**config.mk**
```make
export PLATFORM = asap7
export DESIGN_NAME = process_scheduler
export DESIGN_NICKNAME = d
export VERILOG_FILES = /design/src/rtl/process_scheduler.sv
export SDC_FILE = /design/constraint.sdc
export NUM_CORES = 1
export LEC_CHECK = 0
export ABC_AREA = 1
export BUFFER_PORTS_ARGS = -buffer_cell BUFx2_ASAP7_75t_R
export CORE_MARGIN = 0.75
export CORE_UTILIZATION = 55
export CORNER = TC
export CTS_CLUSTER_SIZE = 10
export DETAILED_ROUTE_END_ITERATION = 12
export GPL_TIMING_DRIVEN = 0
export PLACE_DENSITY = 0.78
export SETUP_SLACK_MARGIN = 50.0
export SLEW_MARGIN = 10
export SYNTH_ARGS = -nofsm -noshare
export SYNTH_HDL_FRONTEND = slang
export SYNTH_SLANG_ARGS = --single-unit
```
**constraint.sdc**
```tcl
# times in ps, capacitances in fF
create_clock -name clock -period 300 [get_ports clock]
set_input_delay 30 -clock clock [delete_from_list [all_inputs] [get_ports clock]]
set_output_delay 30 -clock clock [all_outputs]
set_load 5 [all_outputs]
```
**src/rtl/process_scheduler.sv**
```systemverilog
// Round-robin context-switch controller: keeps a table of resident processes and,
// on a timer interrupt or a finish, saves the running context and dispatches the next one.
module process_scheduler #(
    parameter int NUM_PROC   = 4,
    parameter int PID_WIDTH  = 2,
    parameter int DATA_WIDTH = 32
) (
    input  logic                  clock,
    input  logic                  reset,
    input  logic                  create,
    input  logic [DATA_WIDTH-1:0] create_base,
    output logic                  create_ack,
    output logic [PID_WIDTH-1:0]  create_pid,
    output logic                  create_nack,
    input  logic                  interrupt,
    input  logic                  finish,
    input  logic [DATA_WIDTH-1:0] pc_save,
    output logic                  busy,
    output logic                  running,
    output logic [PID_WIDTH-1:0]  cur_pid,
    output logic [DATA_WIDTH-1:0] resume_pc,
    output logic [DATA_WIDTH-1:0] im_offset,
    output logic [DATA_WIDTH-1:0] dm_offset,
    output logic                  switch_done,
    output logic                  no_proc,
    output logic                  full
);

    localparam int KW = PID_WIDTH + 1;

    typedef enum logic [1:0] {
        ST_IDLE,
        ST_SAVE,
        ST_SCAN,
        ST_LOAD
    } state_e;

    state_e                state_q, state_d;
    logic [NUM_PROC-1:0]   valid_q, valid_d;
    logic [DATA_WIDTH-1:0] saved_pc_q [NUM_PROC];
    logic [DATA_WIDTH-1:0] base_q     [NUM_PROC];
    logic [PID_WIDTH-1:0]  cur_pid_q, cur_pid_d;
    logic [PID_WIDTH-1:0]  sel_q, sel_d;
    logic [KW-1:0]         scan_k_q, scan_k_d;
    logic                  running_q, running_d;
    logic [DATA_WIDTH-1:0] resume_pc_q, resume_pc_d;
    logic [DATA_WIDTH-1:0] offset_q, offset_d;
    logic [DATA_WIDTH-1:0] pc_lat_q, pc_lat_d;
    logic                  switch_done_q, switch_done_d;
    logic                  no_proc_q, no_proc_d;

    // Table write port, driven from the next-state logic.
    logic                  pc_we;
    logic [PID_WIDTH-1:0]  pc_widx;
    logic [DATA_WIDTH-1:0] pc_wdata;
    logic                  base_we;
    logic [PID_WIDTH-1:0]  base_widx;

    logic                  table_full;
    logic                  any_valid;
    logic [PID_WIDTH-1:0]  free_idx;
    logic [PID_WIDTH-1:0]  cand_idx;
    logic                  take_create;

    assign table_full = &valid_q;
    assign any_valid  = |valid_q;
    assign cand_idx   = PID_WIDTH'(cur_pid_q + scan_k_q[PID_WIDTH-1:0]);

    // Lowest-index free slot; scanning downwards lets the lowest index win.
    always_comb begin
        free_idx = '0;
        for (int i = NUM_PROC - 1; i >= 0; i--) begin
            if (!valid_q[i]) free_idx = PID_WIDTH'(i);
        end
    end

    // Create is only served when no higher-priority IDLE event claims the cycle.
    assign take_create = (state_q == ST_IDLE) && create &&
                         !(running_q && (finish || interrupt));

    always_comb begin
        // NOTE: every _d and write strobe gets a default first, so no path infers a latch.
        state_d       = state_q;
        valid_d       = valid_q;
        cur_pid_d     = cur_pid_q;
        sel_d         = sel_q;
        scan_k_d      = scan_k_q;
        running_d     = running_q;
        resume_pc_d   = resume_pc_q;
        offset_d      = offset_q;
        pc_lat_d      = pc_lat_q;
        switch_done_d = 1'b0;
        no_proc_d     = 1'b0;
        pc_we         = 1'b0;
        pc_widx       = cur_pid_q;
        pc_wdata      = pc_lat_q;
        base_we       = 1'b0;
        base_widx     = free_idx;

        unique case (state_q)
            ST_IDLE: begin
                if (finish && running_q) begin
                    valid_d[cur_pid_q] = 1'b0;
                    scan_k_d           = KW'(1);
                    state_d            = ST_SCAN;
                end else if (interrupt && running_q) begin
                    pc_lat_d = pc_save;
                    state_d  = ST_SAVE;
                end else if (create) begin
                    if (!table_full) begin
                        valid_d[free_idx] = 1'b1;
                        pc_we             = 1'b1;
                        pc_widx           = free_idx;
                        pc_wdata          = '0;
                        base_we           = 1'b1;
                    end
                end else if (!running_q && any_valid) begin
                    scan_k_d = KW'(1);
                    state_d  = ST_SCAN;
                end
            end

            ST_SAVE: begin
                pc_we    = 1'b1;
                scan_k_d = KW'(1);
                state_d  = ST_SCAN;
            end

            ST_SCAN: begin
                if (valid_q[cand_idx]) begin
                    sel_d   = cand_idx;
                    state_d = ST_LOAD;
                end else if (scan_k_q == KW'(NUM_PROC)) begin
                    running_d = 1'b0;
                    no_proc_d = 1'b1;
                    state_d   = ST_IDLE;
                end else begin
                    scan_k_d = scan_k_q + KW'(1);
                end
            end

            ST_LOAD: begin
                cur_pid_d     = sel_q;
                resume_pc_d   = saved_pc_q[sel_q];
                offset_d      = base_q[sel_q];
                running_d     = 1'b1;
                switch_done_d = 1'b1;
                state_d       = ST_IDLE;
            end

            default: state_d = ST_IDLE;
        endcase
    end

    always_ff @(posedge clock or negedge reset) begin
        if (!reset) begin
            state_q       <= ST_IDLE;
            valid_q       <= '0;
            cur_pid_q     <= '0;
            sel_q         <= '0;
            scan_k_q      <= '0;
            running_q     <= 1'b0;
            resume_pc_q   <= '0;
            offset_q      <= '0;
            pc_lat_q      <= '0;
            switch_done_q <= 1'b0;
            no_proc_q     <= 1'b0;
        end else begin
            // NOTE: sequential state uses <= so every register samples pre-edge values.
            state_q       <= state_d;
            valid_q       <= valid_d;
            cur_pid_q     <= cur_pid_d;
            sel_q         <= sel_d;
            scan_k_q      <= scan_k_d;
            running_q     <= running_d;
            resume_pc_q   <= resume_pc_d;
            offset_q      <= offset_d;
            pc_lat_q      <= pc_lat_d;
            switch_done_q <= switch_done_d;
            no_proc_q     <= no_proc_d;
        end
    end

    // NOTE: the table must be cleared by reset, so it is built from resettable flops, not RAM.
    always_ff @(posedge clock or negedge reset) begin
        if (!reset) begin
            for (int i = 0; i < NUM_PROC; i++) begin
                saved_pc_q[i] <= '0;
                base_q[i]     <= '0;
            end
        end else begin
            if (pc_we)   saved_pc_q[pc_widx] <= pc_wdata;
            if (base_we) base_q[base_widx]   <= create_base;
        end
    end

    assign create_ack  = take_create && !table_full;
    assign create_nack = take_create && table_full;
    assign create_pid  = free_idx;
    assign busy        = (state_q != ST_IDLE);
    assign running     = running_q;
    assign cur_pid     = cur_pid_q;
    assign resume_pc   = resume_pc_q;
    assign im_offset   = offset_q;
    assign dm_offset   = offset_q;
    assign switch_done = switch_done_q;
    assign no_proc     = no_proc_q;
    assign full        = table_full;

endmodule

```
==> results.txt, run 1 <==
H-tree Lvls: 2
Routed vias/inst: 7.465
Port Buf Inserts: 175
Power Density: 25440 nW/um2
Netlist cell types: 28
Nets: 2994
Die ar.: 572.8 um2
DRT M2 WL: 2315 um
Fin crit period: 350.9 ps
Leakage power: 336.6 nW
Worst slack, placed: -55.63 ps
Synth Area per Inst: 0.1422 um2
Synth Register Bits: 368
Antenna Violating Nets Remaining: 0
Pre-antenna DRT Iters: 6
Kind of path behind the tightest hold check: in2reg
First-pass GRT wire length: 10990 um
Maximum Capacitance Violations: 0
Finish-stage setup viols: 231
Hold Fails Final Rpt: 0
Cell taking the most area after synthesis: DFFASRHQNx1
Hpwl dp: 4473 um
Relative slew slack: 21.84%
Via count: 23.07k
Nature of the critical path endpoint: flip-flop
Most frequent cells after synthesis: DFFASRHQNx1 (368), AO21x1 (282), INVx1 (250)
RSZ-0062 raised after global routing: yes
Sequential-to-total area share from yosys stat: 50.40%
Reg area: 139.5 um2
CTS tree: done
Total GRT Usage: 15.30%
Yosys warning total: 1
Fin crit share: 117.0%
Clk sinks: 368
M3 Wirelength: 4014 um
IO Pins: 176
Share of layout cells above drive strength 1: 37.80%
Fmax: 2.850 GHz
Multi-input logic area: 118.4 um2
Vias in the first global route: 20.25k
Residual DRC: 0
Largest net degree at the start of global routing: 94
Syn Std Cell Area: 276.8 um2
CP required: 370 ps
Die width: 23.93 um
Status: finished, violations left
Final hold slack: 3.720 ps
Initial Util: 55.79%
Fillers: 1910
Clock buffer depth: 3
Slew @ Worst Pin: 250.1 ps
Clk root buf: BUFx8
WL per Instance: 2.591 um
Max Slew Vio Count: 0
Worst Reg2Reg Path Length in Cells: 12
Worst Path Arrival: 421 ps
Die Y: 23.93 um
Worst skew pair latency: 97 ps
Final Worst Setup Slack: -50.93 ps
CORE AREA: 496.2 um2
M4 WL: 1357 um
Initial drt markers: 577
Hold Crit Depth: 5
Final WL: 8006 um
CTS buffer count: 42
Total congestion overflow: 0
Number of diodes: 0
Largest cells by area after synthesis: DFFASRHQNx1 (50%), AO21x1 (8.9%), OAI21x1 (8.6%), OA21x2 (6.1%), NOR2x1 (5.6%)
Failing checks: setup timing
Skew final: 9.941 ps
Layout Utilization: 78.05%
Worst-path maximum fanout: 10
Cells after synthesis: 1946
Post-synthesis async set-or-reset flop share: 100.0%
Clk slew on worst S/H paths: 11 ps
Peak supply drop: 9.586 mV
Most common cell in the netlist: DFFASRHQNx1
GPL Wtd Cong: 0.5785
Kind of critical path: reg2reg
Area share of the largest cell type after synthesis: 50.40%
Worst Setup Start Kind: flip-flop
Layout Area Growth over Synthesis: 39.91%
Rows: 82
Main synth FF type: DFFASRHQNx1
where the power goes:
part           internal [mW]  switching (mW)
Clock                  0.930           0.579
Combinational           2.69            2.91
Sequential              2.31           0.441
Total                   5.92            3.93
worst max-delay path, stage by stage (launching register included):
cell and delay, ps:
DFFASRHQNx1 68, INVx3 14, OAI21x1 20, NAND2x2 23
INVx3 16, BUFx6f 22, NAND2x2 17, BUFx6f 21
NAND3x2 14, BUFx6f 30, BUFx12f 24, OR3x1 32
NAND2x1 13
state kept, by name, summed over array words and instances (netlist names):
register,flops
base_q,128
scan_k_q,3
resume_pc,32
state_q,2
dm_offset,32
valid_q,4
saved_pc_q,128
pc_lat_q,32
cur_pid,2
running,1
no_proc,1
switch_done,1
sel_q,2
worst paths after layout:
path | start | to | slack, ps
setup / recovery | running$_DFFE_PN0P_ | saved_pc_q[46]$_DFFE_PN0P_ | -51
hold / removal | interrupt | state_q[1]$_DFFE_PN0P_ | 4
setup reg to reg | running$_DFFE_PN0P_ | saved_pc_q[46]$_DFFE_PN0P_ | -51
hold reg to reg | saved_pc_q[103]$_DFFE_PN0P_ | saved_pc_q[103]$_DFFE_PN0P_ | 65
max in group asynchronous | reset | saved_pc_q[82]$_DFFE_PN0P_ | 144
min in group asynchronous | reset | base_q[92]$_DFFE_PN0P_ | 6
timing repair:
action,in CTS,in global routing
setup buffers,75,57
hold buffers,198,1
endpoints found under the hold margin,219,2
gates resized for setup,429,290
gates cloned,37,21
endpoints found under the setup margin,400,410
pin swaps,47,62
layout by cell type, fill, tap and decap left out, types with 5 or more instances in the layout:
cell type | synthesis | routed
INVx2 | 3 | 14
DFFASRHQNx1 | 368 | 368
OA21x2 | 165 | 165
OAI21x1 | 205 | 205
BUFx2 | 145 | 368
NOR2x2 | 2 | 50
BUFx16f | 0 | 38
INVx3 | 1 | 5
AO21x1 | 282 | 281
BUFx6f | 2 | 138
NOR2x1 | 176 | 129
AND2x4 | 0 | 5
AO221x1 | 20 | 20
BUFx12f | 0 | 78
NAND2x1 | 120 | 89
OR3x1 | 36 | 36
TIEHIx1 | 1 | 368
BUFx3 | 19 | 121
NAND2x2 | 2 | 34
AND2x2 | 38 | 33
AOI21x1 | 55 | 55
INVx1 | 250 | 228
BUFx4f | 4 | 26
AND3x1 | 37 | 35
BUFx8 | 0 | 7
kinds of logic after synthesis:
family	Yosys count	synth area share (%)
AO/OA/AOI/OAI	729	27.10
buffers and inverters	426	8.817
other	1	0.01580
flip-flops	368	50.40
AND/OR/NAND/NOR	417	13.38
XOR/XNOR	5	0.2897
metrics by stage:
stage | cell area [um2] | TNS [ps] | power [mW] | instances
floorplan | 295.4 | -2671 | 6.266 | 2313
global placement | 313.0 | -151760 | 6.983 | 2652
detailed placement | 314.8 | -8467 | 7.031 | 2656
CTS | 367.8 | -4660 | 9.219 | 3011
global route | 387.3 | -9406 | 10.09 | 3090
finish | 387.3 | -8203 | 9.852 | 3090
cell type report:
type | count | share of cell area (%)
plain buffers | 172 | 6.987
clock buffers | 44 | 3.418
clock inverters | 1 | 0.03765
inverters | 254 | 3.083
multi-input cells | 1153 | 30.56
flip-flops and latches | 368 | 36.02
well taps | 164 | 1.235
tie cells | 368 | 4.156
repair buffers | 565 | 14.46
repair inverters | 1 | 0.03765
layer usage:
metal | share of wire [%] | global-route usage (%)
M7 | 0 | 0
M6 | 0.037 | 0
M5 | 3.9 | 3.005
M4 | 17 | 4.125
M3 | 50 | 31.21
M2 | 29 | 36.96
(Power assumes the default switching activity.)
==> inputs of run 2 (changes only) <==
ABC_AREA = default   (was 1)
CORE_UTILIZATION = 54   (was 55)
PLACE_DENSITY = 0.77   (was 0.78)
==> results.txt, run 2 <==
Clk pwr share: 16.2% (+0.9 points)
Maximum Capacitance Violations: 0 (unchanged)
Area post-placement: 312.2 um2 (-0.82%)
RSZ-0062 raised after global routing: yes
Main synth FF type: DFFASRHQNx1
Nature of the critical path endpoint: flip-flop
Crit path from: valid_q[0]$_DFFE_PN0P_
Worst Setup Start Kind: flip-flop
CTS buffer count: 42 (unchanged)
Sequential-to-total area share from yosys stat: 52.94% (+2.5 points)
Fmax: 2.869 GHz (+0.69%)
Worst reg2reg path startpoint: valid_q[0]$_DFFE_PN0P_
Total GRT Usage: 14.30% (-1.0 points)
Nets: 2780 (-7.1%)
Largest regs: base_q (128), saved_pc_q (128)
Sequential share of power: 34.3% (+6.4 points)
Rows: 81 (-1.2%)
Non-Filler Instances: 2874 (-7.0%)
Die Y: 23.59 um (-1.4%)
Status: finished, violations left
Largest cells by area after synthesis: DFFASRHQNx1 (53%), AO21x1 (11%), NOR2x1 (7.5%), NAND2x1 (4.0%), OA211x2 (3.9%)
Port Buf Inserts: 175 (unchanged)
Clk root buf: BUFx8
Final WL: 6975 um (-13%)
Number of diodes: 0 (unchanged)
Synth Area per Inst: 0.1474 um2 (+3.7%)
Syn Std Cell Area: 263.5 um2 (-4.8%)
Leakage power: 334.5 nW (-0.63%)
First-pass GRT wire length: 10130 um (-7.8%)
Worst-path maximum fanout: 10 (unchanged)
Initial Util: 54.68% (-1.1 points)
Commonest cells after routing, fill and taps aside: BUFx2 (430), DFFASRHQNx1 (368), TIEHIx1 (368), AO21x1 (337), INVx1 (164)
Pre-antenna DRT Iters: 4 (-2)
Residual DRC: 0 (unchanged)
Peak supply drop: 19.63 mV (+100%)
IO Pins: 176 (unchanged)
Hold Fails Final Rpt: 0 (unchanged)
Share of layout cells above drive strength 1: 43.69% (+5.9 points)
H-tree Lvls: 2 (unchanged)
Final Worst Setup Slack: -48.53 ps (+2.394 ps)
Most frequent cells after synthesis: DFFASRHQNx1 (368), AO21x1 (338), NOR2x1 (227)
Routed vias/inst: 7.179 (-3.8%)
Sw Ratio: 37.01% (-2.9 points)
WL per Instance: 2.427 um (-6.3%)
Slew @ Worst Pin: 203.0 ps (-47.14 ps)
Skew final: 10.57 ps (+0.6270 ps)
Max Slew Vio Count: 0 (unchanged)
Antenna Violating Nets Remaining: 0 (unchanged)
Clk slew on worst S/H paths: 12 ps (about the same)
Layout Area Growth over Synthesis: 41.21%
Worst skew pair latency: 96 ps (about the same)
Net switching power: 3.436 mW (-13%)
Fin crit period: 348.5 ps (-2.394 ps)
GPL Wtd Cong: 0.5721 (-1.1%)
Initial drt markers: 589 (+2.1%)
Failing checks: setup timing
Vias in the first global route: 18.71k (-7.6%)
Die ar.: 556.4 um2 (-2.9%)
Clk sinks: 368 (unchanged)
Worst slack, placed: -54.91 ps (+0.7172 ps)
Relative slew slack: 36.57% (+15 points)
Power Density: 24950 nW/um2 (-1.9%)
CTS tree: done
Largest net degree at the start of global routing: 85 (-9.6%)
Synth Register Bits: 368 (unchanged)
Die width: 23.59 um (-1.4%)
Dpl cells: 2495 (-6.1%)
Hpwl dp: 4199 um (-6.1%)
Most common cell after layout, fill and taps aside: BUFx2
Via count: 20.63k (-11%)
Finish-stage setup viols: 264 (+14%)
Cell taking the most area after synthesis: DFFASRHQNx1
Area share of the largest cell type after synthesis: 52.94% (+2.5 points)
Final Cell Area: 372.1 um2 (-3.9%)
Clock buffer depth: 3 (unchanged)
Total congestion overflow: 0 (unchanged)
Fin crit share: 116.2% (-0.80 points)
Netlist cell types: 35 (+25%)
CP required: 369 ps (about the same)
Comb pwr share: 49.5% (-7.3 points)
CORE AREA: 481.8 um2 (-2.9%)
Cells after synthesis: 1787 (-8.2%)
Kind of critical path: reg2reg
Most common cell in the netlist: DFFASRHQNx1
Kind of path behind the tightest hold check: in2async
Cell internal pwr: 5.848 mW (-1.3%)
R2R Setup Slk: -49 ps (+2 ps)
Yosys warning total: 1 (unchanged)
Worst Path Arrival: 418 ps (-3 ps)
Total power: 9.284 mW (-5.8%)
Post-synthesis async set-or-reset flop share: 100.0% (unchanged)
[run 2: cell count changes after synthesis, moves of 56 or more]
cell,previous run,this run
OAI21x1,205,2
AND2x2,38,95
OA211x2,1,88
AO21x1,282,338
INVx1,250,171
OA21x2,165,72
[run 2: final timing paths]
| kind | end | depth (start not counted) |
|---|---|---|
| setup / recovery | saved_pc_q[4]$_DFFE_PN0P_ | 9 |
| min in group clock | pc_lat_q[26]$_DFFE_PN0P_ | 5 |
| hold reg to reg | resume_pc[21]$_DFFE_PN0P_ | 1 |
| setup reg to reg | saved_pc_q[4]$_DFFE_PN0P_ | 9 |
| hold / removal | saved_pc_q[48]$_DFFE_PN0P_ | 5 |
| max in group asynchronous | base_q[16]$_DFFE_PN0P_ | 6 |
[run 2: final cells by class]
class	count	area [um2]
flip-flops and latches	368	139.5
multi-input cells	1084	114.9
fillers	1998	109.8
repair buffers	513	50.87
plain buffers	162	24.87
tie cells	368	16.10
clock buffers	44	13.24
inverters	172	7.757
well taps	162	4.724
clock inverters	1	0.1458
[run 2: metal layers]
layer,routed length (um),vias to the layer above,GRT usage (%)
M6,0,0,0
M7,0,-,0
M4,1049,208,3.641
M3,3567,1843,30.11
M2,2184,11308,34.09
M5,174,0,2.438
M1,-,7274,-
[run 2: what timing repair did]
item	in CTS	in global routing
hold endpoints to repair	242	0
cloned	31	15
setup buffers	48	39
endpoints found under the setup margin	382	411
pin swaps	33	32
hold buffers	201	0
[run 2: kinds of logic after synthesis]
group | Yosys count | synth area share, %
xor gates and xnor gates | 4 | 0.2435
other | 1 | 0.01660
buffers and inverters | 334 | 7.880
DFF | 368 | 52.94
and+or+nand+nor | 472 | 15.83
AOI/OAI and AO/OA | 608 | 23.09
[run 2: metrics by stage]
stage / hold WS [ps] / utilization (%) / setup TNS [ps]
CTS: 4.425 / 74.29 / -5422
finish: 4.409 / 77.22 / -7160
global placement: 54.53 / 64.42 / -146005
floorplan: 8.837 / - / -1180
detailed placement: 47.94 / 64.80 / -6496
global route: 4.604 / 77.22 / -8674
[run 2: power by group through the flow]
stage          Combinational, mW  Clock (mW)  Sequential (mW)
2_1_floorplan               3.29           0             3.11
3_3_place_gp                3.86           0             3.18
3_5_place_dp                3.91           0             3.18
4_1_cts                     4.24        1.51             3.16
5_1_grt                     4.76        1.56             3.22
6_report                    4.59        1.50             3.19
[run 2: critical path, cell delays in order, from the launching register on]
cell         delay [ps]
DFFASRHQNx1          62
BUFx6f               24
OR4x1                39
AND2x4               27
AO21x2               28
AO222x2              49
BUFx12f              23
BUFx12f              24
NAND2x1              14
OA21x2               23
==> inputs of run 3 (changes only) <==
PLACE_DENSITY = 0.8   (was 0.77)
==> results.txt, run 3 (synthesis results as in run 2) <==
Worst slack, placed: -55.00 ps (-0.08710 ps)
Share of layout cells above drive strength 1: 44.20% (+0.51 points)
Initial Util: 54.68% (unchanged)
Antenna Violating Nets Remaining: 0 (unchanged)
Rows: 81 (unchanged)
CORE AREA: 481.8 um2 (unchanged)
Final Cell Area: 376.0 um2 (+1.0%)
CP required: 370 ps (about the same)
Fin crit share: 120.2% (+4.1 points)
RSZ-0062 raised after global routing: yes
Failing checks: setup timing
Pre-antenna DRT Iters: 4 (unchanged)
Reg area: 139.5 um2 (unchanged)
Worst skew pair latency: 95 ps (about the same)
WL per Instance: 2.599 um (+7.1%)
CTS buffer count: 42 (unchanged)
Via count: 21.40k (+3.7%)
Number of diodes: 0 (unchanged)
Total congestion overflow: 0 (unchanged)
Maximum Capacitance Violations: 0 (unchanged)
Layout Area Growth over Synthesis: 42.68%
Finish-stage setup viols: 263 (-0.38%)
Residual DRC: 0 (unchanged)
Worst reg2reg path startpoint: valid_q[0]$_DFFE_PN0P_
Crit path from: valid_q[0]$_DFFE_PN0P_
CTS tree: done
H-tree Lvls: 2 (unchanged)
Area post-placement: 312.2 um2 (unchanged)
Skew final: 9.755 ps (-0.8128 ps)
Commonest cells after routing, fill and taps aside: BUFx2 (432), DFFASRHQNx1 (368), TIEHIx1 (368), AO21x1 (337), INVx1 (163)
Hpwl dp: 4178 um (-0.50%)
Kind of path behind the tightest hold check: in2async
Most common cell after layout, fill and taps aside: BUFx2
Dpl cells: 2495 (unchanged)
Max Slew Vio Count: 0 (unchanged)
Reg2reg end: saved_pc_q[12]$_DFFE_PN0P_
IO Pins: 176 (unchanged)
Largest regs: base_q (128), saved_pc_q (128)
Leakage power: 346.2 nW (+3.5%)
Initial drt markers: 562 (-4.6%)
Vias in the first global route: 19.26k (+3.0%)
Nature of the critical path endpoint: flip-flop
Total power: 9.396 mW (+1.2%)
Die width: 23.59 um (unchanged)
Worst Setup Start Kind: flip-flop
Relative slew slack: 37.13% (+0.56 points)
Fillers: 1808 (-9.5%)
Die Y: 23.59 um (unchanged)
Non-Filler Instances: 2888 (+0.49%)
Kind of critical path: reg2reg
Clock buffer depth: 3 (unchanged)
Final WL: 7507 um (+7.6%)
Crit path to: saved_pc_q[12]$_DFFE_PN0P_
Routed vias/inst: 7.409 (+3.2%)
Worst-path maximum fanout: 10 (unchanged)
Layout Utilization: 78.03% (+0.80 points)
Largest net degree at the start of global routing: 94 (+11%)
Worst Reg2Reg Path Length in Cells: 9 (unchanged)
Clk slew on worst S/H paths: 12 ps (about the same)
Fmax: 2.772 GHz (-3.4%)
Power Density: 24990 nW/um2 (+0.15%)
Clk root buf: BUFx8
R2R Setup Slk: -61 ps (-12 ps)
GPL Wtd Cong: 0.5823 (+1.8%)
Worst Path Arrival: 431 ps (+13 ps)
Hold Fails Final Rpt: 0 (unchanged)
Nets: 2793 (+0.47%)
Multi-input logic area: 115.3 um2 (+0.37%)
Slew @ Worst Pin: 201.2 ps (-1.785 ps)
Total GRT Usage: 14.78% (+0.48 points)
Peak supply drop: 18.84 mV (-4.0%)
Status: finished, violations left
Fin crit period: 360.7 ps (+12.20 ps)
Port Buf Inserts: 175 (unchanged)
Final Worst Setup Slack: -60.73 ps (-12.20 ps)
Die ar.: 556.4 um2 (unchanged)
First-pass GRT wire length: 10480 um (+3.4%)
Clk sinks: 368 (unchanged)
[run 3: cell types whose count changed in the layout (fill, tap and decap cells not counted), sizes merged]
| cell | previous run | this run |
|---|---|---|
| INV | 173 | 172 |
| BUF | 719 | 734 |
[run 3: worst min path at each step]
stage	to	slack (ps)	depth (start not counted)
after floorplan	base_q[0]$_DFFE_PN0P_	9	0
after global placement	pc_lat_q[15]$_DFFE_PN0P_	55	2
after detailed placement	pc_lat_q[16]$_DFFE_PN0P_	45	1
after CTS	state_q[1]$_DFFE_PN0P_	0.6	5
after global routing	saved_pc_q[81]$_DFFE_PN0P_	3	5
final	saved_pc_q[81]$_DFFE_PN0P_	2	5
[run 3: metrics by stage]
step	TNS, ps	hold slack (ps)
2_1_floorplan	-1180	8.837
3_3_place_gp	-145626	54.54
3_5_place_dp	-6846	45.36
4_1_cts	-5802	0.5947
5_1_grt	-9876	2.933
6_report	-8347	1.623
[run 3: worst max-delay path, cell delays in order (launching register included)]
cell	delay [ps]
DFFASRHQNx1	60
BUFx6f	23
OR4x1	43
AND2x4	26
AO21x2	29
AO222x2	53
BUFx12f	25
BUFx12f	24
NAND2x1	17
OA21x2	25
[run 3: final cells by class]
class,instances,share of cell area (%)
Sequential cell,368,37.11
Inverter,172,2.075
Tap cell,162,1.256
Tie cell,368,4.281
Buffer,162,6.515
Clock buffer,46,3.692
Multi-Input combinational cell,1084,30.67
Timing Repair Buffer,526,14.41
[run 3: repair_timing]
item / CTS / global route
cloned: 35 / 14
hold buffers: 199 / 0
setup buffers: 68 / 31
endpoints found under the setup margin: 384 / 410
hold endpoints to repair: 236 / 0
pin swaps: 44 / 51
[run 3: power by group]
part | switching [mW] | total [mW] | internal [mW]
registers | 0.670 | 3.21 | 2.54
logic | 2.26 | 4.63 | 2.37
clock network | 0.584 | 1.56 | 0.971
[run 3: per-layer routing]
metal | up-vias | global-route usage [%] | routed length [um]
M2 | 11625 | 34.86 | 2230
M5 | 6 | 2.829 | 256
M3 | 2185 | 31.22 | 3827
M4 | 279 | 3.697 | 1188
M7 | - | 0 | 0
M6 | 0 | 0 | 4
M1 | 7301 | - | -
